This design was run with a modified .lib file in place of the original IHP SG13G2 PDK's. Gate delays, capacitances and power were changed (see the excerpt below), so these are not the results of the original IHP SG13G2. The PDK's .lef, .gds and wire RC files are unchanged.

### src/rtl/key_sw_mmio_if.sv
`default_nettype none
// ============================================================================
// Module   : key_sw_mmio_if
// Brief    : MEM-stage load/store port shared between the CPU and the
//            KEY/SW memory-mapped responder.
// Revision : 1.0 - initial release
// ============================================================================
interface key_sw_mmio_if #(
    parameter int DBITS = 32
);
    logic [DBITS-1:0] abus_in;
    logic             re_in;
    logic             we_in;
    logic [DBITS-1:0] dbus_in;
    logic [DBITS-1:0] dbus_out;
    logic             sel_out;

    // CPU side: drives address/strobes/store data, receives load data
    modport master (
        output abus_in, re_in, we_in, dbus_in,
        input  dbus_out, sel_out
    );

    // Device side
    modport slave (
        input  abus_in, re_in, we_in, dbus_in,
        output dbus_out, sel_out
    );
endinterface
`default_nettype wire

### src/rtl/key_sw_mmio.sv
`default_nettype none
// ============================================================================
// Module   : key_sw_mmio
// Brief    : KEY/SW device registers (data + control/status) with input
//            synchronisers, switch debouncing, sticky Ready/Overrun flags
//            and an interrupt request.
// Revision : 1.0 - initial release
// ============================================================================
module key_sw_mmio #(
    parameter int               DBITS        = 32,
    parameter int               KEYBITS      = 4,
    parameter int               SWBITS       = 10,
    parameter logic [DBITS-1:0] ADDRKDATA    = 32'hFFFFF080,
    parameter logic [DBITS-1:0] ADDRKCTRL    = 32'hFFFFF084,
    parameter logic [DBITS-1:0] ADDRSDATA    = 32'hFFFFF090,
    parameter logic [DBITS-1:0] ADDRSCTRL    = 32'hFFFFF094,
    parameter int               DEBOUNCE_CYC = 16
) (
    input  wire logic               clk,
    input  wire logic               reset,
    key_sw_mmio_if.slave            bus,
    input  wire logic [KEYBITS-1:0] KEY,
    input  wire logic [SWBITS-1:0]  SW,
    output logic                    intr_out
);

    localparam int                 c_CNT_W   = (DEBOUNCE_CYC > 2) ? $clog2(DEBOUNCE_CYC) : 1;
    localparam logic [c_CNT_W-1:0] c_CNT_MAX = c_CNT_W'(DEBOUNCE_CYC - 1);

    // Address decode
    logic w_hit_kdata, w_hit_kctrl, w_hit_sdata, w_hit_sctrl, w_sel;
    assign w_hit_kdata = (bus.abus_in == ADDRKDATA);
    assign w_hit_kctrl = (bus.abus_in == ADDRKCTRL);
    assign w_hit_sdata = (bus.abus_in == ADDRSDATA);
    assign w_hit_sctrl = (bus.abus_in == ADDRSCTRL);
    assign w_sel       = w_hit_kdata | w_hit_kctrl | w_hit_sdata | w_hit_sctrl;

    // ---------------------------------------------------------------- KEY
    logic [KEYBITS-1:0] r_key_s1, r_key_s2, r_kdata;
    logic               r_k_rdy, r_k_ovr, r_k_ie;
    logic               w_k_ev, w_k_rdclr, w_k_wr, w_k_clr;

    assign w_k_ev    = (r_key_s2 != r_kdata);
    assign w_k_rdclr = bus.re_in & w_hit_kdata;
    assign w_k_wr    = bus.we_in & w_hit_kctrl;
    // Any access that clears Ready this edge also suppresses Overrun
    assign w_k_clr   = w_k_rdclr | (w_k_wr & ~bus.dbus_in[0]);

    // KEY synchroniser (inverted so pressed = 1), data capture and status
    always_ff @(posedge clk) begin
        if (reset) begin
            r_key_s1 <= '0;
            r_key_s2 <= '0;
            r_kdata  <= '0;
            r_k_rdy  <= 1'b0;
            r_k_ovr  <= 1'b0;
            r_k_ie   <= 1'b0;
        end else begin
            r_key_s1 <= ~KEY;
            r_key_s2 <= r_key_s1;
            r_kdata  <= r_key_s2;
            if (w_k_ev)
                r_k_rdy <= 1'b1;
            else if (w_k_clr)
                r_k_rdy <= 1'b0;
            if (w_k_ev & r_k_rdy & ~w_k_clr)
                r_k_ovr <= 1'b1;
            else if (w_k_wr & ~bus.dbus_in[2])
                r_k_ovr <= 1'b0;
            if (w_k_wr)
                r_k_ie <= bus.dbus_in[8];
        end
    end

    // ----------------------------------------------------------------- SW
    logic [SWBITS-1:0]  r_sw_s1, r_sw_s2, r_cand, r_sdata;
    logic [c_CNT_W-1:0] r_cnt;
    logic               r_s_rdy, r_s_ovr, r_s_ie;
    logic               w_s_ev, w_s_rdclr, w_s_wr, w_s_clr;

    // Candidate held long enough and differs from the accepted value
    assign w_s_ev    = (r_sw_s2 == r_cand) && (r_cnt == c_CNT_MAX) && (r_cand != r_sdata);
    assign w_s_rdclr = bus.re_in & w_hit_sdata;
    assign w_s_wr    = bus.we_in & w_hit_sctrl;
    assign w_s_clr   = w_s_rdclr | (w_s_wr & ~bus.dbus_in[0]);

    // SW synchroniser, debounce counter, data capture and status
    always_ff @(posedge clk) begin
        if (reset) begin
            r_sw_s1 <= '0;
            r_sw_s2 <= '0;
            r_cand  <= '0;
            r_cnt   <= '0;
            r_sdata <= '0;
            r_s_rdy <= 1'b0;
            r_s_ovr <= 1'b0;
            r_s_ie  <= 1'b0;
        end else begin
            r_sw_s1 <= SW;
            r_sw_s2 <= r_sw_s1;
            if (r_sw_s2 != r_cand) begin
                r_cand <= r_sw_s2;
                r_cnt  <= '0;
            end else if (r_cnt != c_CNT_MAX) begin
                r_cnt <= r_cnt + 1'b1;
            end
            if (w_s_ev)
                r_sdata <= r_cand;
            if (w_s_ev)
                r_s_rdy <= 1'b1;
            else if (w_s_clr)
                r_s_rdy <= 1'b0;
            if (w_s_ev & r_s_rdy & ~w_s_clr)
                r_s_ovr <= 1'b1;
            else if (w_s_wr & ~bus.dbus_in[2])
                r_s_ovr <= 1'b0;
            if (w_s_wr)
                r_s_ie <= bus.dbus_in[8];
        end
    end

    // ---------------------------------------------------------- Read path
    logic [DBITS-1:0] w_rdata;

    // Register select; values are the pre-edge state so a concurrent store
    // never shows up on the same cycle's load data
    always_comb begin
        w_rdata = '0;
        if (w_hit_kdata) begin
            w_rdata = DBITS'(r_kdata);
        end else if (w_hit_kctrl) begin
            w_rdata[0] = r_k_rdy;
            w_rdata[2] = r_k_ovr;
            w_rdata[8] = r_k_ie;
        end else if (w_hit_sdata) begin
            w_rdata = DBITS'(r_sdata);
        end else if (w_hit_sctrl) begin
            w_rdata[0] = r_s_rdy;
            w_rdata[2] = r_s_ovr;
            w_rdata[8] = r_s_ie;
        end
    end

    assign bus.sel_out  = w_sel;
    assign bus.dbus_out = (bus.re_in & w_sel) ? w_rdata : '0;
    assign intr_out     = (r_k_ie & r_k_rdy) | (r_s_ie & r_s_rdy);

    // Only bits 0, 2 and 8 of store data are meaningful
    logic w_unused;
    assign w_unused = ^bus.dbus_in;

endmodule
`default_nettype wire

### src/flat_wrapper.sv
// flat-port wrapper written by rule: the top's interface ports become plain ports
module key_sw_mmio_flat 
#(
    parameter int               DBITS        = 32,
    parameter int               KEYBITS      = 4,
    parameter int               SWBITS       = 10,
    parameter logic [DBITS-1:0] ADDRKDATA    = 32'hFFFFF080,
    parameter logic [DBITS-1:0] ADDRKCTRL    = 32'hFFFFF084,
    parameter logic [DBITS-1:0] ADDRSDATA    = 32'hFFFFF090,
    parameter logic [DBITS-1:0] ADDRSCTRL    = 32'hFFFFF094,
    parameter int               DEBOUNCE_CYC = 16
)
  (clk, reset, KEY, SW, intr_out, bus_abus_in, bus_re_in, bus_we_in, bus_dbus_in, bus_dbus_out, bus_sel_out);
  key_sw_mmio_if #(.DBITS(DBITS)) bus_i ();
  input  wire logic clk;
  input  wire logic reset;
  input  wire logic [KEYBITS-1:0] KEY;
  input  wire logic [SWBITS-1:0] SW;
  output logic intr_out;
  input wire logic [$bits(bus_i.abus_in)-1:0] bus_abus_in;
  input wire logic [$bits(bus_i.re_in)-1:0] bus_re_in;
  input wire logic [$bits(bus_i.we_in)-1:0] bus_we_in;
  input wire logic [$bits(bus_i.dbus_in)-1:0] bus_dbus_in;
  output wire logic [$bits(bus_i.dbus_out)-1:0] bus_dbus_out;
  output wire logic [$bits(bus_i.sel_out)-1:0] bus_sel_out;
  assign bus_i.abus_in = bus_abus_in;
  assign bus_i.re_in = bus_re_in;
  assign bus_i.we_in = bus_we_in;
  assign bus_i.dbus_in = bus_dbus_in;
  assign bus_dbus_out = bus_i.dbus_out;
  assign bus_sel_out = bus_i.sel_out;
  key_sw_mmio #(.DBITS(DBITS), .KEYBITS(KEYBITS), .SWBITS(SWBITS), .ADDRKDATA(ADDRKDATA), .ADDRKCTRL(ADDRKCTRL), .ADDRSDATA(ADDRSDATA), .ADDRSCTRL(ADDRSCTRL), .DEBOUNCE_CYC(DEBOUNCE_CYC)) u_core (.clk(clk), .reset(reset), .bus(bus_i), .KEY(KEY), .SW(SW), .intr_out(intr_out));
endmodule
### config.mk
export PLATFORM = ihp-sg13g2
export DESIGN_NAME = key_sw_mmio_flat
export DESIGN_NICKNAME = d
export VERILOG_FILES = /design/src/rtl/key_sw_mmio_if.sv /design/src/rtl/key_sw_mmio.sv /design/src/flat_wrapper.sv
export SDC_FILE = /design/constraint.sdc
export NUM_CORES = 1
export LEC_CHECK = 0
export BUFFER_PORTS_ARGS = -buffer_cell sg13g2_buf_4
export CORE_MARGIN = 22
export CORE_UTILIZATION = 24
export CTS_CLUSTER_SIZE = 6
export DETAILED_ROUTE_END_ITERATION = 8
export GPL_ROUTABILITY_DRIVEN = 0
export LIB_FILES = /design/modified/sg13g2_stdcell_typ_1p20V_25C.lib
export PLACE_DENSITY_LB_ADDON = 0.25
export SLEW_MARGIN = 0
export SYNTH_ARGS = -nofsm -noshare
export SYNTH_HDL_FRONTEND = slang
export SYNTH_SLANG_ARGS = --single-unit
### constraint.sdc
create_clock -name clk -period 1.5 [get_ports clk]
set_input_delay 0.3 -clock clk [delete_from_list [all_inputs] [get_ports clk]]
set_output_delay 0.3 -clock clk [all_outputs]
set_load 0.05 [all_outputs]
### ihp-sg13g2_excerpts/config.mk
# From ihp-sg13g2/config.mk (excerpt)
# A value set with ?= is a default, which the design's own settings replace.
export DONT_USE_CELLS += \
sg13g2_lgcp_1 \
sg13g2_sighold \
sg13g2_slgcp_1 \
sg13g2_dfrbp_2
export MIN_ROUTING_LAYER    ?= Metal2
export MAX_ROUTING_LAYER    ?= Metal5
### ihp-sg13g2_excerpts/tech.lef
# From ihp-sg13g2/lef/sg13g2_tech.lef (excerpt)
LAYER Metal2
  TYPE ROUTING ;
  DIRECTION VERTICAL ;
  PITCH 0.48 ;
  WIDTH 0.20 ;
END Metal2
LAYER Metal3
  TYPE ROUTING ;
  DIRECTION HORIZONTAL ;
  PITCH 0.42 ;
  WIDTH 0.20 ;
END Metal3
LAYER Metal4
  TYPE ROUTING ;
  DIRECTION VERTICAL ;
  PITCH 0.48 ;
  WIDTH 0.20 ;
END Metal4
LAYER Metal5
  TYPE ROUTING ;
  DIRECTION HORIZONTAL ;
  PITCH 0.42 ;
  WIDTH 0.20 ;
END Metal5
# From ihp-sg13g2/lef/sg13g2_stdcell.lef (excerpt)
SITE CoreSite
  CLASS CORE ;
  SIZE 0.48 BY 3.78 ;
END CoreSite
### ihp-sg13g2_excerpts/setRC.tcl
# From ihp-sg13g2/setRC.tcl (excerpt)
# kohm/um and pF/um, for estimates until the routed wires are extracted.
set_layer_rc -layer Metal2 -resistance 2.53519E-03 -capacitance 1.69121E-04
set_layer_rc -layer Metal3 -resistance 1.54329E-03 -capacitance 1.82832E-04
set_layer_rc -layer Metal4 -resistance 6.31424E-04 -capacitance 1.66454E-04
set_layer_rc -layer Metal5 -resistance 6.84051E-04 -capacitance 8.57431E-05
set_wire_rc -signal -resistance 2.07259E-03 -capacitance 1.73072E-04
set_wire_rc -clock -resistance 2.48603E-03 -capacitance 1.44812E-04
### ihp-sg13g2_excerpts/modified/cells.lib
/* modified .lib: these are not the original PDK's values */
/* An excerpt, not the whole library; the values are the modified ones that the flow read. It holds,
   for a selection of cell families, the type with the most total area after synthesis (run 1). Some
   cells of the worst setup path after synthesis (run 1) are included. Delay tables are given for
   some arcs of that path, cut to the rows and columns near its slews and loads. The other tables
   are samples, cut to their first index points. Other cells, attributes and tables are omitted. */
/* /design/modified/sg13g2_stdcell_typ_1p20V_25C.lib (modified) */
library (sg13g2_stdcell_typ_1p20V_25C) {
  delay_model : table_lookup;
  capacitive_load_unit (1,pf);
  leakage_power_unit : "1pW";
  time_unit : "1ns";
  voltage_unit : "1V";
  nom_voltage : 1.2;
  power_lut_template (POWER_7x7ds1) {
    variable_1 : input_transition_time;
    variable_2 : total_output_net_capacitance;
  }
  lu_table_template (TIMING_DELAY_7x7ds1) {
    variable_1 : input_net_transition;
    variable_2 : total_output_net_capacitance;
  }
  power_lut_template (passive_POWER_7x1ds1) {
    variable_1 : input_transition_time;
  }
  cell (sg13g2_a21oi_1) {
    area : 9.072;
    cell_leakage_power : 202.624;
    pin (Y) {
      direction : "output";
      function : "!((A1*A2)+B1)";
      timing () {
        related_pin : "A1";
        timing_sense : negative_unate;
        timing_type : combinational;
        cell_rise (TIMING_DELAY_7x7ds1) {
          index_1 ("0.0186, 0.0966, 0.174");
          index_2 ("0.001, 0.0234, 0.039");
          values ( \
            "0.0445647, 0.169768, 0.255299", \
            "0.0690154, 0.200604, 0.286538", \
            "0.0823998, 0.226529, 0.313557" \
          );
        }
      }
    }
    pin (A1) {
      direction : "input";
      capacitance : 0.00295364;
    }
    pin (A2) {
      direction : "input";
      capacitance : 0.0029885;
    }
    pin (B1) {
      direction : "input";
      capacitance : 0.00282072;
    }
  }
  cell (sg13g2_and2_1) {
    area : 9.072;
    cell_leakage_power : 183.021;
    pin (X) {
      direction : "output";
      function : "(A*B)";
      timing () {
        related_pin : "A";
        timing_sense : positive_unate;
        timing_type : combinational;
        cell_rise (TIMING_DELAY_7x7ds1) {
          index_1 ("0.0186, 0.0966, 0.174");
          index_2 ("0.001, 0.0234");
          values ( \
            "0.0629826, 0.128328", \
            "0.0935628, 0.159833", \
            "0.11363, 0.180685" \
          );
        }
      }
    }
    pin (A) {
      direction : "input";
      capacitance : 0.00264426;
    }
    pin (B) {
      direction : "input";
      capacitance : 0.00263756;
    }
  }
  cell (sg13g2_buf_1) {
    area : 7.2576;
    cell_leakage_power : 120.246;
    pin (X) {
      direction : "output";
      function : "A";
      internal_power () {
        related_pin : "A";
        rise_power (POWER_7x7ds1) {
          index_1 ("0.0186, 0.0966, 0.174");
          index_2 ("0.001, 0.0234");
          values ( \
            "0.00651444, 0.00698184", \
            "0.00620508, 0.00658819", \
            "0.00624839, 0.00652943" \
          );
        }
      }
    }
    pin (A) {
      direction : "input";
      capacitance : 0.00235393;
    }
  }
  cell (sg13g2_buf_4) {
    area : 14.5152;
    pin (X) {
      direction : "output";
      function : "A";
      timing () {
        related_pin : "A";
        timing_sense : positive_unate;
        timing_type : combinational;
        cell_fall (TIMING_DELAY_7x7ds1) {
          index_1 ("0.0186, 0.0966");
          index_2 ("0.001, 0.0936, 0.156");
          values ( \
            "0.0487068, 0.0987839, 0.126406", \
            "0.0778792, 0.128743, 0.156488" \
          );
        }
      }
    }
    pin (A) {
      direction : "input";
      capacitance : 0.00385024;
    }
  }
  cell (sg13g2_dfrbpq_1) {
    area : 48.9888;
    cell_leakage_power : 673.881;
    pin (Q) {
      direction : "output";
      function : "IQ";
      timing () {
        related_pin : "CLK";
        timing_sense : non_unate;
        timing_type : rising_edge;
        cell_rise (TIMING_DELAY_7x7ds1) {
          index_1 ("0.0186, 0.0966");
          index_2 ("0.001, 0.0234");
          values ( \
            "0.186011, 0.263652", \
            "0.230721, 0.309045" \
          );
        }
      }
    }
    pin (CLK) {
      direction : "input";
      capacitance : 0.00293586;
      internal_power () {
        rise_power (passive_POWER_7x1ds1) {
          index_1 ("0.0186, 0.0966");
          values ( \
            "0.0143608, 0.0138587" \
          );
        }
      }
    }
    pin (D) {
      direction : "input";
      capacitance : 0.0015048;
    }
    pin (RESET_B) {
      direction : "input";
      capacitance : 0.00539186;
    }
    ff (IQ,IQN) {
      clear : "RESET_B'";
      clocked_on : "CLK";
      next_state : "D";
    }
  }
  cell (sg13g2_inv_1) {
    area : 5.4432;
    cell_leakage_power : 73.0837;
    pin (Y) {
      direction : "output";
      function : "!(A)";
    }
    pin (A) {
      direction : "input";
      capacitance : 0.00237998;
    }
  }
  cell (sg13g2_inv_2) {
    area : 7.2576;
    pin (Y) {
      direction : "output";
      function : "!(A)";
      timing () {
        related_pin : "A";
        timing_sense : negative_unate;
        timing_type : combinational;
        cell_rise (TIMING_DELAY_7x7ds1) {
          index_1 ("0.0186, 0.0966");
          index_2 ("0.0468, 0.078");
          values ( \
            "0.0986335, 0.149232", \
            "0.148258, 0.200885" \
          );
        }
      }
    }
    pin (A) {
      direction : "input";
      capacitance : 0.00471015;
    }
  }
  cell (sg13g2_mux4_1) {
    area : 38.1024;
    cell_leakage_power : 646.315;
    pin (X) {
      direction : "output";
      function : "(A0*(!S0*!S1))+(A1*(S0*!S1))+(A2*(!S0*S1))+(A3*(S0*S1))";
      timing () {
        related_pin : "A0";
        timing_sense : positive_unate;
        timing_type : combinational;
        cell_rise (TIMING_DELAY_7x7ds1) {
          index_1 ("0.0186, 0.0966, 0.174");
          index_2 ("0.001, 0.0234");
          values ( \
            "0.151242, 0.238893", \
            "0.187491, 0.275289", \
            "0.217803, 0.306645" \
          );
        }
      }
    }
    pin (A0) {
      direction : "input";
      capacitance : 0.0020868;
    }
    pin (A1) {
      direction : "input";
      capacitance : 0.00206981;
    }
    pin (A2) {
      direction : "input";
      capacitance : 0.00208579;
    }
    pin (A3) {
      direction : "input";
      capacitance : 0.00213211;
    }
    pin (S0) {
      direction : "input";
      capacitance : 0.00618659;
    }
    pin (S1) {
      direction : "input";
      capacitance : 0.00376354;
    }
  }
  cell (sg13g2_nand2_1) {
    area : 7.2576;
    cell_leakage_power : 118.619;
    pin (Y) {
      direction : "output";
      function : "!(A*B)";
      timing () {
        related_pin : "B";
        timing_sense : negative_unate;
        timing_type : combinational;
        cell_fall (TIMING_DELAY_7x7ds1) {
          index_1 ("0.0966, 0.174");
          index_2 ("0.001, 0.0234");
          values ( \
            "0.0573066, 0.158458", \
            "0.0710124, 0.188505" \
          );
        }
      }
    }
    pin (A) {
      direction : "input";
      capacitance : 0.00282821;
    }
    pin (B) {
      direction : "input";
      capacitance : 0.00291856;
    }
  }
  cell (sg13g2_nand4_1) {
    area : 10.8864;
    pin (Y) {
      direction : "output";
      function : "!(A*B*C*D)";
      timing () {
        related_pin : "B";
        timing_sense : negative_unate;
        timing_type : combinational;
        cell_fall (TIMING_DELAY_7x7ds1) {
          index_1 ("0.0186, 0.0966, 0.174");
          index_2 ("0.001, 0.0234, 0.039");
          values ( \
            "0.0683743, 0.23923, 0.356671", \
            "0.0932203, 0.269976, 0.387993", \
            "0.110915, 0.299131, 0.418016" \
          );
        }
      }
    }
    pin (A) {
      direction : "input";
      capacitance : 0.00281361;
    }
    pin (B) {
      direction : "input";
      capacitance : 0.00295013;
    }
    pin (C) {
      direction : "input";
      capacitance : 0.00296849;
    }
    pin (D) {
      direction : "input";
      capacitance : 0.00293935;
    }
  }
  cell (sg13g2_nor2_1) {
    area : 7.2576;
    pin (Y) {
      direction : "output";
      function : "!(A+B)";
      timing () {
        related_pin : "A";
        timing_sense : negative_unate;
        timing_type : combinational;
        cell_rise (TIMING_DELAY_7x7ds1) {
          index_1 ("0.0186, 0.0966");
          index_2 ("0.0234, 0.039, 0.0648, 0.108");
          values ( \
            "0.233438, 0.35464, 0.554687, 0.889758", \
            "0.275454, 0.397063, 0.59792, 0.933414" \
          );
        }
      }
    }
    pin (A) {
      direction : "input";
      capacitance : 0.00291905;
    }
    pin (B) {
      direction : "input";
      capacitance : 0.0028023;
    }
  }
  cell (sg13g2_nor2b_1) {
    area : 9.072;
    cell_leakage_power : 136.771;
    pin (Y) {
      direction : "output";
      function : "!(A+!B_N)";
      internal_power () {
        related_pin : "B_N";
        rise_power (POWER_7x7ds1) {
          index_1 ("0.0186, 0.0966");
          index_2 ("0.001, 0.0234, 0.039");
          values ( \
            "0.00689803, 0.00716246, 0.00714358", \
            "0.00674052, 0.00707898, 0.00722709" \
          );
        }
      }
    }
    pin (A) {
      direction : "input";
      capacitance : 0.00280654;
    }
    pin (B_N) {
      direction : "input";
      capacitance : 0.00217529;
    }
  }
  cell (sg13g2_nor4_2) {
    area : 21.7728;
    pin (Y) {
      direction : "output";
      function : "!(A+B+C+D)";
      timing () {
        related_pin : "B";
        timing_sense : negative_unate;
        timing_type : combinational;
        cell_rise (TIMING_DELAY_7x7ds1) {
          index_1 ("0.0186, 0.0966");
          index_2 ("0.001, 0.0468");
          values ( \
            "0.143643, 0.514632", \
            "0.177892, 0.550676" \
          );
        }
      }
    }
    pin (A) {
      direction : "input";
      capacitance : 0.00552852;
    }
    pin (B) {
      direction : "input";
      capacitance : 0.00548847;
    }
    pin (C) {
      direction : "input";
      capacitance : 0.00544518;
    }
    pin (D) {
      direction : "input";
      capacitance : 0.00531261;
    }
  }
  cell (sg13g2_o21ai_1) {
    area : 9.072;
    cell_leakage_power : 165.898;
    pin (Y) {
      direction : "output";
      function : "!((A1+A2)*B1)";
      timing () {
        related_pin : "A1";
        timing_sense : negative_unate;
        timing_type : combinational;
        cell_rise (TIMING_DELAY_7x7ds1) {
          index_1 ("0.0186, 0.0966");
          index_2 ("0.001, 0.0234");
          values ( \
            "0.0929097, 0.310842", \
            "0.132534, 0.355884" \
          );
        }
      }
    }
    pin (A1) {
      direction : "input";
      capacitance : 0.00316926;
    }
    pin (A2) {
      direction : "input";
      capacitance : 0.00314016;
    }
    pin (B1) {
      direction : "input";
      capacitance : 0.00301705;
    }
  }
  cell (sg13g2_or2_1) {
    area : 9.072;
    pin (X) {
      direction : "output";
      function : "(A+B)";
      timing () {
        related_pin : "A";
        timing_sense : positive_unate;
        timing_type : combinational;
        cell_fall (TIMING_DELAY_7x7ds1) {
          index_1 ("0.0186, 0.0966");
          index_2 ("0.001, 0.0234");
          values ( \
            "0.128892, 0.218753", \
            "0.169702, 0.260706" \
          );
        }
      }
    }
    pin (A) {
      direction : "input";
      capacitance : 0.00180219;
    }
    pin (B) {
      direction : "input";
      capacitance : 0.0016769;
    }
  }
  cell (sg13g2_or4_1) {
    area : 14.5152;
    cell_leakage_power : 157.618;
    pin (X) {
      direction : "output";
      function : "(A+B+C+D)";
    }
    pin (A) {
      direction : "input";
      capacitance : 0.00188913;
    }
    pin (B) {
      direction : "input";
      capacitance : 0.00182292;
    }
    pin (C) {
      direction : "input";
      capacitance : 0.001799;
    }
    pin (D) {
      direction : "input";
      capacitance : 0.00173907;
    }
  }
  cell (sg13g2_tiehi) {
    area : 7.2576;
    cell_leakage_power : 52.8402;
    pin (L_HI) {
      direction : "output";
      function : "1";
    }
  }
  cell (sg13g2_xnor2_1) {
    area : 14.5152;
    cell_leakage_power : 194.767;
    pin (Y) {
      direction : "output";
      function : "!(A^B)";
      timing () {
        related_pin : "A";
        timing_sense : non_unate;
        timing_type : combinational;
        cell_rise (TIMING_DELAY_7x7ds1) {
          index_1 ("0.0186, 0.0966, 0.174");
          index_2 ("0.001, 0.0234");
          values ( \
            "0.0402531, 0.137947", \
            "0.060634, 0.161751", \
            "0.0732949, 0.182312" \
          );
        }
      }
    }
    pin (A) {
      direction : "input";
      capacitance : 0.00573423;
    }
    pin (B) {
      direction : "input";
      capacitance : 0.00519008;
    }
  }
}
The following results are with the modified .lib, not the original.
Use of the excerpt's cells after synthesis (run 1)
Cells by type
  dfrbpq_1: number 62, area of all instances 3037.3 µm²
  nor2b_1: number 43, area of all instances 390.1 µm²
  buf_1: number 30, area of all instances 217.7 µm²
  a21oi_1: number 20, area of all instances 181.4 µm²
  xnor2_1: number 12, area of all instances 174.2 µm²
  o21ai_1: number 19, area of all instances 172.4 µm²
  nand2_1: number 17, area of all instances 123.4 µm²
  nand4_1: number 8, area of all instances 87.1 µm²
  mux4_1: number 2, area of all instances 76.2 µm²
  nor2_1: number 9, area of all instances 65.3 µm²
  nor4_2: number 3, area of all instances 65.3 µm²
  and2_1: number 7, area of all instances 63.5 µm²
  inv_1: number 7, area of all instances 38.1 µm²
  buf_4: number 2, area of all instances 29.0 µm²
  or4_1: number 2, area of all instances 29.0 µm²
  or2_1: number 2, area of all instances 18.1 µm²
  inv_2: number 1, area of all instances 7.3 µm²
  tiehi: number 1, area of all instances 7.3 µm²
  other types (15): number 50, area of all instances 564.2 µm²
  all cells: number 297, area of all instances 5347.0 µm²

Worst setup path after synthesis (run 1), arc by arc
OpenSTA, ideal clock, no wires.
Launch
  kind: input port to output port
  input arrival: 0.3000 ns
Arc by arc
  or2_1: pins A to X, edges fall to fall, input slew 0.0000 ns, fanout 1, output load 0.0055 pF, cell delay 0.1372 ns, output arrival 0.4372 ns
  nor4_2: pins B to Y, edges fall to rise, input slew 0.0485 ns, fanout 1, output load 0.0030 pF, cell delay 0.1734 ns, output arrival 0.6106 ns
  nand4_1: pins B to Y, edges rise to fall, input slew 0.1217 ns, fanout 1, output load 0.0037 pF, cell delay 0.1206 ns, output arrival 0.7312 ns
  buf_4: pins A to X, edges fall to fall, input slew 0.0895 ns, fanout 9, output load 0.0304 pF, cell delay 0.0914 ns, output arrival 0.8225 ns
  inv_2: pins A to Y, edges fall to rise, input slew 0.0310 ns, fanout 5, output load 0.0622 pF, cell delay 0.1316 ns, output arrival 0.9542 ns
  nand2_1: pins B to Y, edges rise to fall, input slew 0.1544 ns, fanout 3, output load 0.0084 pF, cell delay 0.1051 ns, output arrival 1.0592 ns
  nor2_1: pins A to Y, edges fall to rise, input slew 0.0711 ns, fanout 1, output load 0.0500 pF, cell delay 0.4687 ns, output arrival 1.5280 ns
End of the path
  arrival: 1.5280 ns
  required time: 1.2000 ns
  slack: -0.3280 ns

The following results are with the modified .lib, not the original.
==> impl_metrics.yaml, run 1 <==
yosys:
  synth-seq-cells: 62
  synth_compound_area_frac: 0.0753
  avgSynthCellArea_sq_um: 18.0
  ys.warnings.count: 1
  synth_comb_area_leader: "simple AND/OR/NAND/NOR gates"
  muxShareOfSynthArea: 0.0176
  synthSimpleGateAreaFrac: 0.211
  ys_seq_area_frac: 0.568
  netlist_instances: 297
  synthesis.area_sq_um: 5350
  synthDistinctLibCells: 33
  synth-xor-area-share: 0.0652
floorplanning:
  start_util: 0.244
  row_count: 39
  core-area_sq_um: 21900
  ioPinCount: 116
  taps: 0
  die_area_sq_um: 37300
  die_width_microns: 193
  die-height_microns: 193
sta:
  drv_fanout: 1
  fmax_mhz: 623
  hold_ws_ps: 204
  finClkSkew_ps: 4.46
  fin_ws_ps: -104
  slew_headroom: 0.887
  setup_tns_ps: -964
  period_share: 1.07
  rsz0062_at_grt: "true"
  fin_crit_ps: 1600
  slew_violations: 0
  setup_viol: 10
  finalHoldViolCount: 0
  worst_slew_pin_slew_ps: 284
clock_tree:
  tritoncts.num_buffers: 17
  clk-insertion-delay-late_ps: 220
  hold_buffers: 0
  clockRootBuffer: "buf_8"
  htree_levels: 4
  cts_buffer_depth: 2
  path_clk_slew_ps: 20
  cts_tree: "done"
  cts.sinks: 62
worst_setup_path:
  crit_top_cell: "buf_4"
  crit_slowest_cell: "or2_2"
  endpoint_kind: "output pin"
  crit_path_cell_trace: "buf_16 > or2_1 > nor4_2 > nand4_1 > buf_4 > buf_2 > or2_2 > nor2_2 > buf_4"
  crit_type: "in -> out"
  start_kind: "input port"
  r2r_slack_ps: 130
  arrival_ps: 1300
  required_ps: 1200
  critPathMaxFanout: 2
  max_stage_delay_ps: 190
final_layout:
  syn_to_final_growth_pct: 45.6
  drive_gt1_frac: 0.229
  num-fill-cells: 1390
  fin_area_sq_um: 7780
  stdcell_count: 454
  fin_nets: 536
  utilization: 0.355
  diodes: 0
global_route:
  grt_pass1_vias: 2423
  antenna_found_initial: 0
  grt_pass1_wl_microns: 15900
  grt.total_usage: 0.0391
  grt_max_degree: 17
  grt-ovfl-total: 0
drt:
  drtIter0Drc: 94
  vias_per_cell: 4.84
  avgRoutedWirePerCell_microns: 22.8
  vias: 2198
  dr.pass1.iters: 4
  ant_nets: 0
  wirelength_microns: 10300
  drc: 0
placed_design:
  dp_slack_ps: -161
  placed_area_sq_um: 6790
  place_inst: 428
  io_buffers: 64
  place.detailed.hpwl_microns: 8590
power_and_ir_drop:
  powerDensity_nw_per_um2: 741
  p_leak_nw: 887
  power.total_mw: 5.77
  ir_worst_vdd_mv: 8.63
outcome:
  violations: "max-fanout violations, negative setup slack"
  status: "finished, violations left"
min_path:
  hold_path.class: "in -> reg"
flow_run:
  maxCapViolations: 0
worst paths after layout:
path | from | end | cells past startpoint
max | bus_abus_in[0] | bus_dbus_out[1] | 9
min | KEY[2] | u_core.r_key_s1[2]$_SDFF_PP0_ | 2
max reg2reg | u_core.r_cand[4]$_SDFFE_PP0P_ | u_core.r_sdata[6]$_SDFFE_PP0P_ | 6
min reg2reg | u_core.r_sw_s1[6]$_SDFF_PP0_ | u_core.r_sw_s2[6]$_SDFF_PP0_ | 1
cells in the final DEF, fill, tap and decap left out, types with 2 or more instances in the layout:
| cell type | Yosys | layout |
|---|---|---|
| a21oi_1 | 20 | 20 |
| nor4_2 | 3 | 5 |
| buf_4 | 2 | 54 |
| a22oi_1 | 2 | 2 |
| nand2_1 | 17 | 16 |
| xnor2_1 | 12 | 12 |
| xor2_1 | 12 | 12 |
| nor2_1 | 9 | 6 |
| and2_1 | 7 | 6 |
| nor2b_2 | 0 | 2 |
| buf_16 | 0 | 18 |
| o21ai_1 | 19 | 19 |
| or4_1 | 2 | 2 |
| or2_1 | 2 | 2 |
| buf_1 | 30 | 21 |
| buf_8 | 0 | 11 |
| nor3_1 | 3 | 3 |
| nand4_1 | 8 | 8 |
| dfrbpq_1 | 62 | 62 |
| nor2b_1 | 43 | 41 |
| tiehi | 1 | 62 |
| buf_2 | 3 | 6 |
| nand3_1 | 11 | 11 |
| mux4_1 | 2 | 2 |
| tielo | 1 | 22 |
| nor2_2 | 0 | 3 |
| nor4_1 | 4 | 2 |
| nand2b_1 | 7 | 7 |
| inv_1 | 7 | 7 |
power breakdown:
part | switching (mW) | internal [mW] | total, mW
logic | 0.154 | 0.181 | 0.335
registers | 0.0196 | 2.99 | 3.01
clock network | 0.588 | 1.83 | 2.42
total | 0.762 | 5.01 | 5.77
synth_stat cells (all sizes together):
cell type | number | area share
a21o | 1 | 0.0024
a21oi | 20 | 0.034
a221oi | 1 | 0.0027
a22oi | 2 | 0.0041
and2 | 7 | 0.012
and4 | 1 | 0.0027
buf | 35 | 0.051
dfrbpq | 62 | 0.57
inv | 8 | 0.0085
mux2 | 1 | 0.0034
mux4 | 2 | 0.014
nand2 | 17 | 0.023
nand2b | 7 | 0.012
nand3 | 11 | 0.019
nand4 | 8 | 0.016
nor2 | 9 | 0.012
nor2b | 43 | 0.073
nor3 | 4 | 0.0081
nor4 | 7 | 0.020
o21ai | 19 | 0.032
or2 | 3 | 0.0054
or3 | 1 | 0.0024
or4 | 2 | 0.0054
tiehi | 1 | 0.0014
tielo | 1 | 0.0014
xnor2 | 12 | 0.033
xor2 | 12 | 0.033
repair_timing:
action | 4_1_cts | 5_1_grt
hold endpoints to repair | 0 | 0
setup buffers | 3 | 4
setup endpoints to repair | 9 | 19
pin swaps | 2 | 4
gates resized for setup | 14 | 6
sequential cells by signal (all words and copies together), names as in the netlist:
register and flops:
u_core.r_k_ovr 1, u_core.r_k_ie 1, u_core.r_cand 10, u_core.r_k_rdy 1, u_core.r_key_s2 4, u_core.r_cnt 4
u_core.r_s_ovr 1, u_core.r_s_ie 1, u_core.r_s_rdy 1, u_core.r_kdata 4, u_core.r_sw_s1 10, u_core.r_sw_s2 10
u_core.r_key_s1 4, u_core.r_sdata 10
logic make-up (layout without fill, tap and decap cells):
kind of cell / count (synthesis) / after routing
buf+inv: 43 / 118
compound gates: 43 / 43
xor+xnor: 24 / 24
simple gates: 120 / 120
other cells: 2 / 84
mux: 3 / 3
flops: 62 / 62
routing by layer:
metal / global-route usage / vias to the layer above / wire length, microns
Metal1: - / 1256 / -
Metal2: 0.0948 / 932 / 5370
Metal3: 0.0648 / 10 / 4940
Metal4: 0 / 0 / 40
Metal5: 0 / - / 0
area by class of cell:
cell class / instances / area (sq um) / share of cell area
multi-input cells: 190 / 2020 / 0.260
tie cells: 84 / 610 / 0.0783
repair buffers: 91 / 1300 / 0.167
clock buffers: 19 / 767 / 0.0986
flip-flops and latches: 62 / 3040 / 0.390
inverters: 8 / 49.0 / 0.00629
critical path, delay by kind of cell:
kind | cells | cell delay, ps
simple gates | 5 | 720
buf+inv | 4 | 290
No activity file was read; power rests on OpenSTA's default activity.
==> run 2: changes to the inputs <==
--- a/config.mk
+++ b/config.mk
@@ -6,8 +6,9 @@
 export NUM_CORES = 1
 export LEC_CHECK = 0
 export BUFFER_PORTS_ARGS = -buffer_cell sg13g2_buf_4
-export CORE_MARGIN = 22
+export CORE_MARGIN = 30
 export CORE_UTILIZATION = 24
+export CTS_CLUSTER_DIAMETER = 100
 export CTS_CLUSTER_SIZE = 6
 export DETAILED_ROUTE_END_ITERATION = 8
 export GPL_ROUTABILITY_DRIVEN = 0
The following results are with the modified .lib, not the original.
==> impl_metrics.yaml, run 2 (synthesis results as in run 1) <==
min_path:
  hp-start: "KEY[2]"
  whs_endpoint: "u_core.r_key_s1[2]$_SDFF_PP0_"
  min_path_cells: 2
  hold_path.class: "in -> reg"
placed_design:
  place.detailed.hpwl_microns: 9240
  io_buffers: 64
  place_inst: 428
  placed_area_sq_um: 6790
  dp_slack_ps: -98.4
worst_setup_path:
  r2r_end: "u_core.r_sdata[0]$_SDFFE_PP0P_"
  crit_path_cell_trace: "buf_16 > or2_1 > nor4_2 > nand4_1 > buf_4 > nor3_2 > buf_2 > and2_1 > buf_8"
  required_ps: 1200
  r2r_slack_ps: 110
  max_stage_delay_ps: 150
  arrival_ps: 1240
  start_kind: "input port"
  critPathMaxFanout: 5
  crit_type: "in -> out"
  endpoint_kind: "output pin"
  crit_slowest_cell: "or2_1"
  r2r_start: "u_core.r_cand[6]$_SDFFE_PP0P_"
  r2r_cells: 6
final_layout:
  drive_gt1_frac: 0.228
  fin_area_sq_um: 7760
  diodes: 0
  fin_nets: 534
  utilization: 0.354
  stdcell_count: 452
  num-fill-cells: 1419
  layout_common_cells: "dfrbpq_1 (62), tiehi (62), buf_4 (54)"
  syn_to_final_growth_pct: 45.1
floorplanning:
  start_util: 0.244
  ioPinCount: 116
  core-area_sq_um: 21900
  die_width_microns: 209
  die_area_sq_um: 43800
  row_count: 39
  die-height_microns: 209
  taps: 0
clock_tree:
  tritoncts.num_buffers: 17
  clk-insertion-delay-late_ps: 220
  clockRootBuffer: "buf_8"
  htree_levels: 4
  cts_tree: "done"
  path_clk_slew_ps: 20
  cts_buffer_depth: 2
  cts.sinks: 62
drt:
  vias_per_cell: 4.87
  vias: 2199
  drtIter0Drc: 82
  dr.pass1.iters: 4
  avgRoutedWirePerCell_microns: 24.0
  drc: 0
  wirelength_microns: 10900
  ant_nets: 0
outcome:
  status: "finished, violations left"
  violations: "max-fanout violations, negative setup slack"
global_route:
  grt.total_usage: 0.0341
  antenna_found_initial: 0
  grt_pass1_wl_microns: 16500
  grt_max_degree: 17
  grt-ovfl-total: 0
  grt_pass1_vias: 2366
power_and_ir_drop:
  power.total_mw: 5.77
  powerDensity_nw_per_um2: 744
  p_leak_nw: 883
  ir_worst_vdd_mv: 7.56
sta:
  period_share: 1.03
  finalHoldViolCount: 0
  slew_violations: 0
  setup_viol: 10
  fin_crit_ps: 1540
  setup_tns_ps: -333
  fin_ws_ps: -43.2
  rsz0062_at_grt: "true"
  finClkSkew_ps: 6.54
  worst_slew_pin_slew_ps: 313
  drv_fanout: 1
  fmax_mhz: 648
  hold_ws_ps: 204
  slew_headroom: 0.875
flow_run:
  maxCapViolations: 0
==> run 2: cell count changes in the layout (fill, tap and decap cells not counted), sizes merged <==
cell  change
buf       -2
==> run 2: critical path: cells and delay by family <==
family | cells | cell delay [ps]
simple gates | 5 | 640
buf+inv | 4 | 300
==> run 2: final cells by class <==
cell class	instances	area (sq um)	share of cell area
clock buffers	19	767	0.0989
flip-flops and latches	62	3040	0.391
repair buffers	89	1280	0.166
inverters	8	49.0	0.00631
multi-input cells	190	2010	0.259
tie cells	84	610	0.0786
==> run 2: how the worst max path moves through the flow <==
stage	end	cells past startpoint	start	slack, ps
after floorplan	bus_dbus_out[1]	6	bus_abus_in[3]	-20
after global placement	bus_dbus_out[9]	9	bus_abus_in[11]	-80
after detailed placement	bus_dbus_out[9]	9	bus_abus_in[11]	-100
after CTS	bus_dbus_out[9]	9	bus_abus_in[11]	-90
after global routing	bus_dbus_out[6]	9	bus_abus_in[11]	-140
final	bus_dbus_out[5]	9	bus_abus_in[11]	-40
==> run 2: what timing repair did <==
action                                 in CTS  in global routing
setup buffers                               0                  5
pin swaps                                   0                  3
endpoints found under the hold margin       0                  0
setup endpoints to repair                   7                 18
cloned                                      0                  0
resized for setup                           8                  8
hold buffers                                0                  0
==> run 2: per-layer routing <==
layer	routed length (microns)	vias up	GRT usage
Metal5	0	-	0
Metal1	-	1253	-
Metal3	5210	6	0.0588
Metal4	18	0	0
Metal2	5640	940	0.0796
==> run 2: power by group <==
| group | switching, mW | internal (mW) |
|---|---|---|
| sequential | 0.0193 | 2.99 |
| clock | 0.592 | 1.83 |
| combinational | 0.154 | 0.183 |
==> run 3: changes to the inputs <==
--- a/config.mk
+++ b/config.mk
@@ -6,7 +6,7 @@
 export NUM_CORES = 1
 export LEC_CHECK = 0
 export BUFFER_PORTS_ARGS = -buffer_cell sg13g2_buf_4
-export CORE_MARGIN = 30
+export CORE_MARGIN = 24
 export CORE_UTILIZATION = 24
 export CTS_CLUSTER_DIAMETER = 100
 export CTS_CLUSTER_SIZE = 6
The following results are with the modified .lib, not the original.
==> impl_metrics.yaml, run 3 (synthesis results as in run 1) <==
outcome:
  status: "finished, violations left"
  violations: "max-fanout violations, negative setup slack"
sta:
  slew_violations: 0
  drv_fanout: 1
  fin_ws_ps: -20.1
  worst_slew_pin_slew_ps: 268
  period_share: 1.01
  finalHoldViolCount: 0
  slew_headroom: 0.893
  rsz0062_at_grt: "true"
  finClkSkew_ps: 2.18
  fmax_mhz: 658
  setup_viol: 2
  fin_crit_ps: 1520
clock_tree:
  hold_buffers: 0
  clockRootBuffer: "buf_8"
  cts_buffer_depth: 2
  htree_levels: 4
  path_clk_slew_ps: 20
  cts.sinks: 62
  clk-insertion-delay-late_ps: 220
  tritoncts.num_buffers: 17
  cts_tree: "done"
global_route:
  grt.total_usage: 0.0373
  grt-ovfl-total: 0
  grt_pass1_wl_microns: 15800
  antenna_found_initial: 0
  grt_max_degree: 17
  grt_pass1_vias: 2388
worst_setup_path:
  critPathLaunch: "bus_abus_in[0]"
  endpoint_kind: "output pin"
  r2r_cells: 7
  r2r_end: "u_core.r_sdata[4]$_SDFFE_PP0P_"
  critPathMaxFanout: 3
  r2r_start: "u_core.r_cand[3]$_SDFFE_PP0P_"
  crit_type: "in -> out"
  start_kind: "input port"
  required_ps: 1200
  arrival_ps: 1220
  cp-endpoint: "bus_dbus_out[1]"
  r2r_slack_ps: 120
final_layout:
  diodes: 0
  num-fill-cells: 1381
  seqCellArea_sq_um: 3040
  layout_common_cells: "dfrbpq_1 (62), tiehi (62), buf_4 (56)"
  multi_input_area_sq_um: 2020
  drive_gt1_frac: 0.228
  syn_to_final_growth_pct: 43.9
  utilization: 0.360
  fin_nets: 534
floorplanning:
  taps: 0
  ioPinCount: 116
  die_width_microns: 197
  die-height_microns: 197
  core-area_sq_um: 21400
  start_util: 0.250
  row_count: 38
  die_area_sq_um: 38900
placed_design:
  dp_slack_ps: -61.2
  io_buffers: 64
  place.detailed.hpwl_microns: 8680
flow_run:
  maxCapViolations: 0
power_and_ir_drop:
  p_comb_frac: 0.056
  clockPowerShare: 0.422
  switching_share: 0.134
  p_leak_nw: 850
  ir_worst_vdd_mv: 6.13
  powerDensity_nw_per_um2: 751
  internal-power_mw: 5.00
  pwr-share-seq: 0.521
  switching_power_mw: 0.777
drt:
  avgRoutedWirePerCell_microns: 23.0
  drc: 0
  drtIter0Drc: 58
  dr.pass1.iters: 4
  ant_nets: 0
  vias_per_cell: 4.81
  vias: 2174
  wirelength_microns: 10400
min_path:
  hold_path.class: "in -> reg"
  min_path_cells: 2
-- run 3: area by class of cell --
type	instances	area share
tie	84	0.0792
inverter	8	0.00637
sequential	62	0.395
multi-input combinational	190	0.263
clock buffer	19	0.0998
timing repair buffer	89	0.157
-- run 3: per-layer routing --
layer | vias up | part of all wire | track usage | wire length [microns]
Metal1 | 1255 | - | - | -
Metal2 | 911 | 0.54 | 0.0908 | 5590
Metal3 | 8 | 0.46 | 0.0615 | 4760
Metal4 | 0 | 0.0027 | 0 | 28
Metal5 | - | 0 | 0 | 0
-- run 3: timing repair --
action,4_1_cts,5_1_grt
setup buffers,1,4
pin swaps,0,4
gates resized for setup,8,4
cloned,0,0
endpoints found under the setup margin,7,19
-- run 3: how the worst min path moves through the flow --
stage / start / end / slack [ps]
after floorplan: u_core.r_key_s1[0]$_SDFF_PP0_ / u_core.r_key_s2[0]$_SDFF_PP0_ / 310
after global placement: u_core.r_sw_s1[8]$_SDFF_PP0_ / u_core.r_sw_s2[8]$_SDFF_PP0_ / 310
after detailed placement: u_core.r_sw_s1[8]$_SDFF_PP0_ / u_core.r_sw_s2[8]$_SDFF_PP0_ / 310
after CTS: KEY[2] / u_core.r_key_s1[2]$_SDFF_PP0_ / 190
after global routing: KEY[2] / u_core.r_key_s1[2]$_SDFF_PP0_ / 180
final: KEY[2] / u_core.r_key_s1[2]$_SDFF_PP0_ / 200
-- run 3: power by group through the flow --
stage	combinational (mW)	clock, mW	sequential (mW)
after global placement	0.313	0	3.03
after CTS	0.317	2.49	3.01
after detailed placement	0.316	0	3.03
final	0.325	2.44	3.01
after global routing	0.352	2.56	3.02
after floorplan	0.222	0	3.02
-- run 3: stage by stage --
step                      setup TNS, ps  area (sq um)  total power, mW  std cells  hold WS [ps]
after global placement             -445          6790             3.34        428           312
after CTS                          -250          7630             5.82        448           186
final                             -23.4          7690             5.78        452           201
after floorplan                   -39.9          5980             3.24        379           307
after global routing               -603          7690             5.93        452           184
after detailed placement           -403          6790             3.35        428           312
-- run 3: critical path: stages --
cell and delay (ps):
buf_4 40, or2_1 150, nor4_2 130, nand4_1 130
buf_4 80, or2_2 190, nor2_2 110, buf_8 90
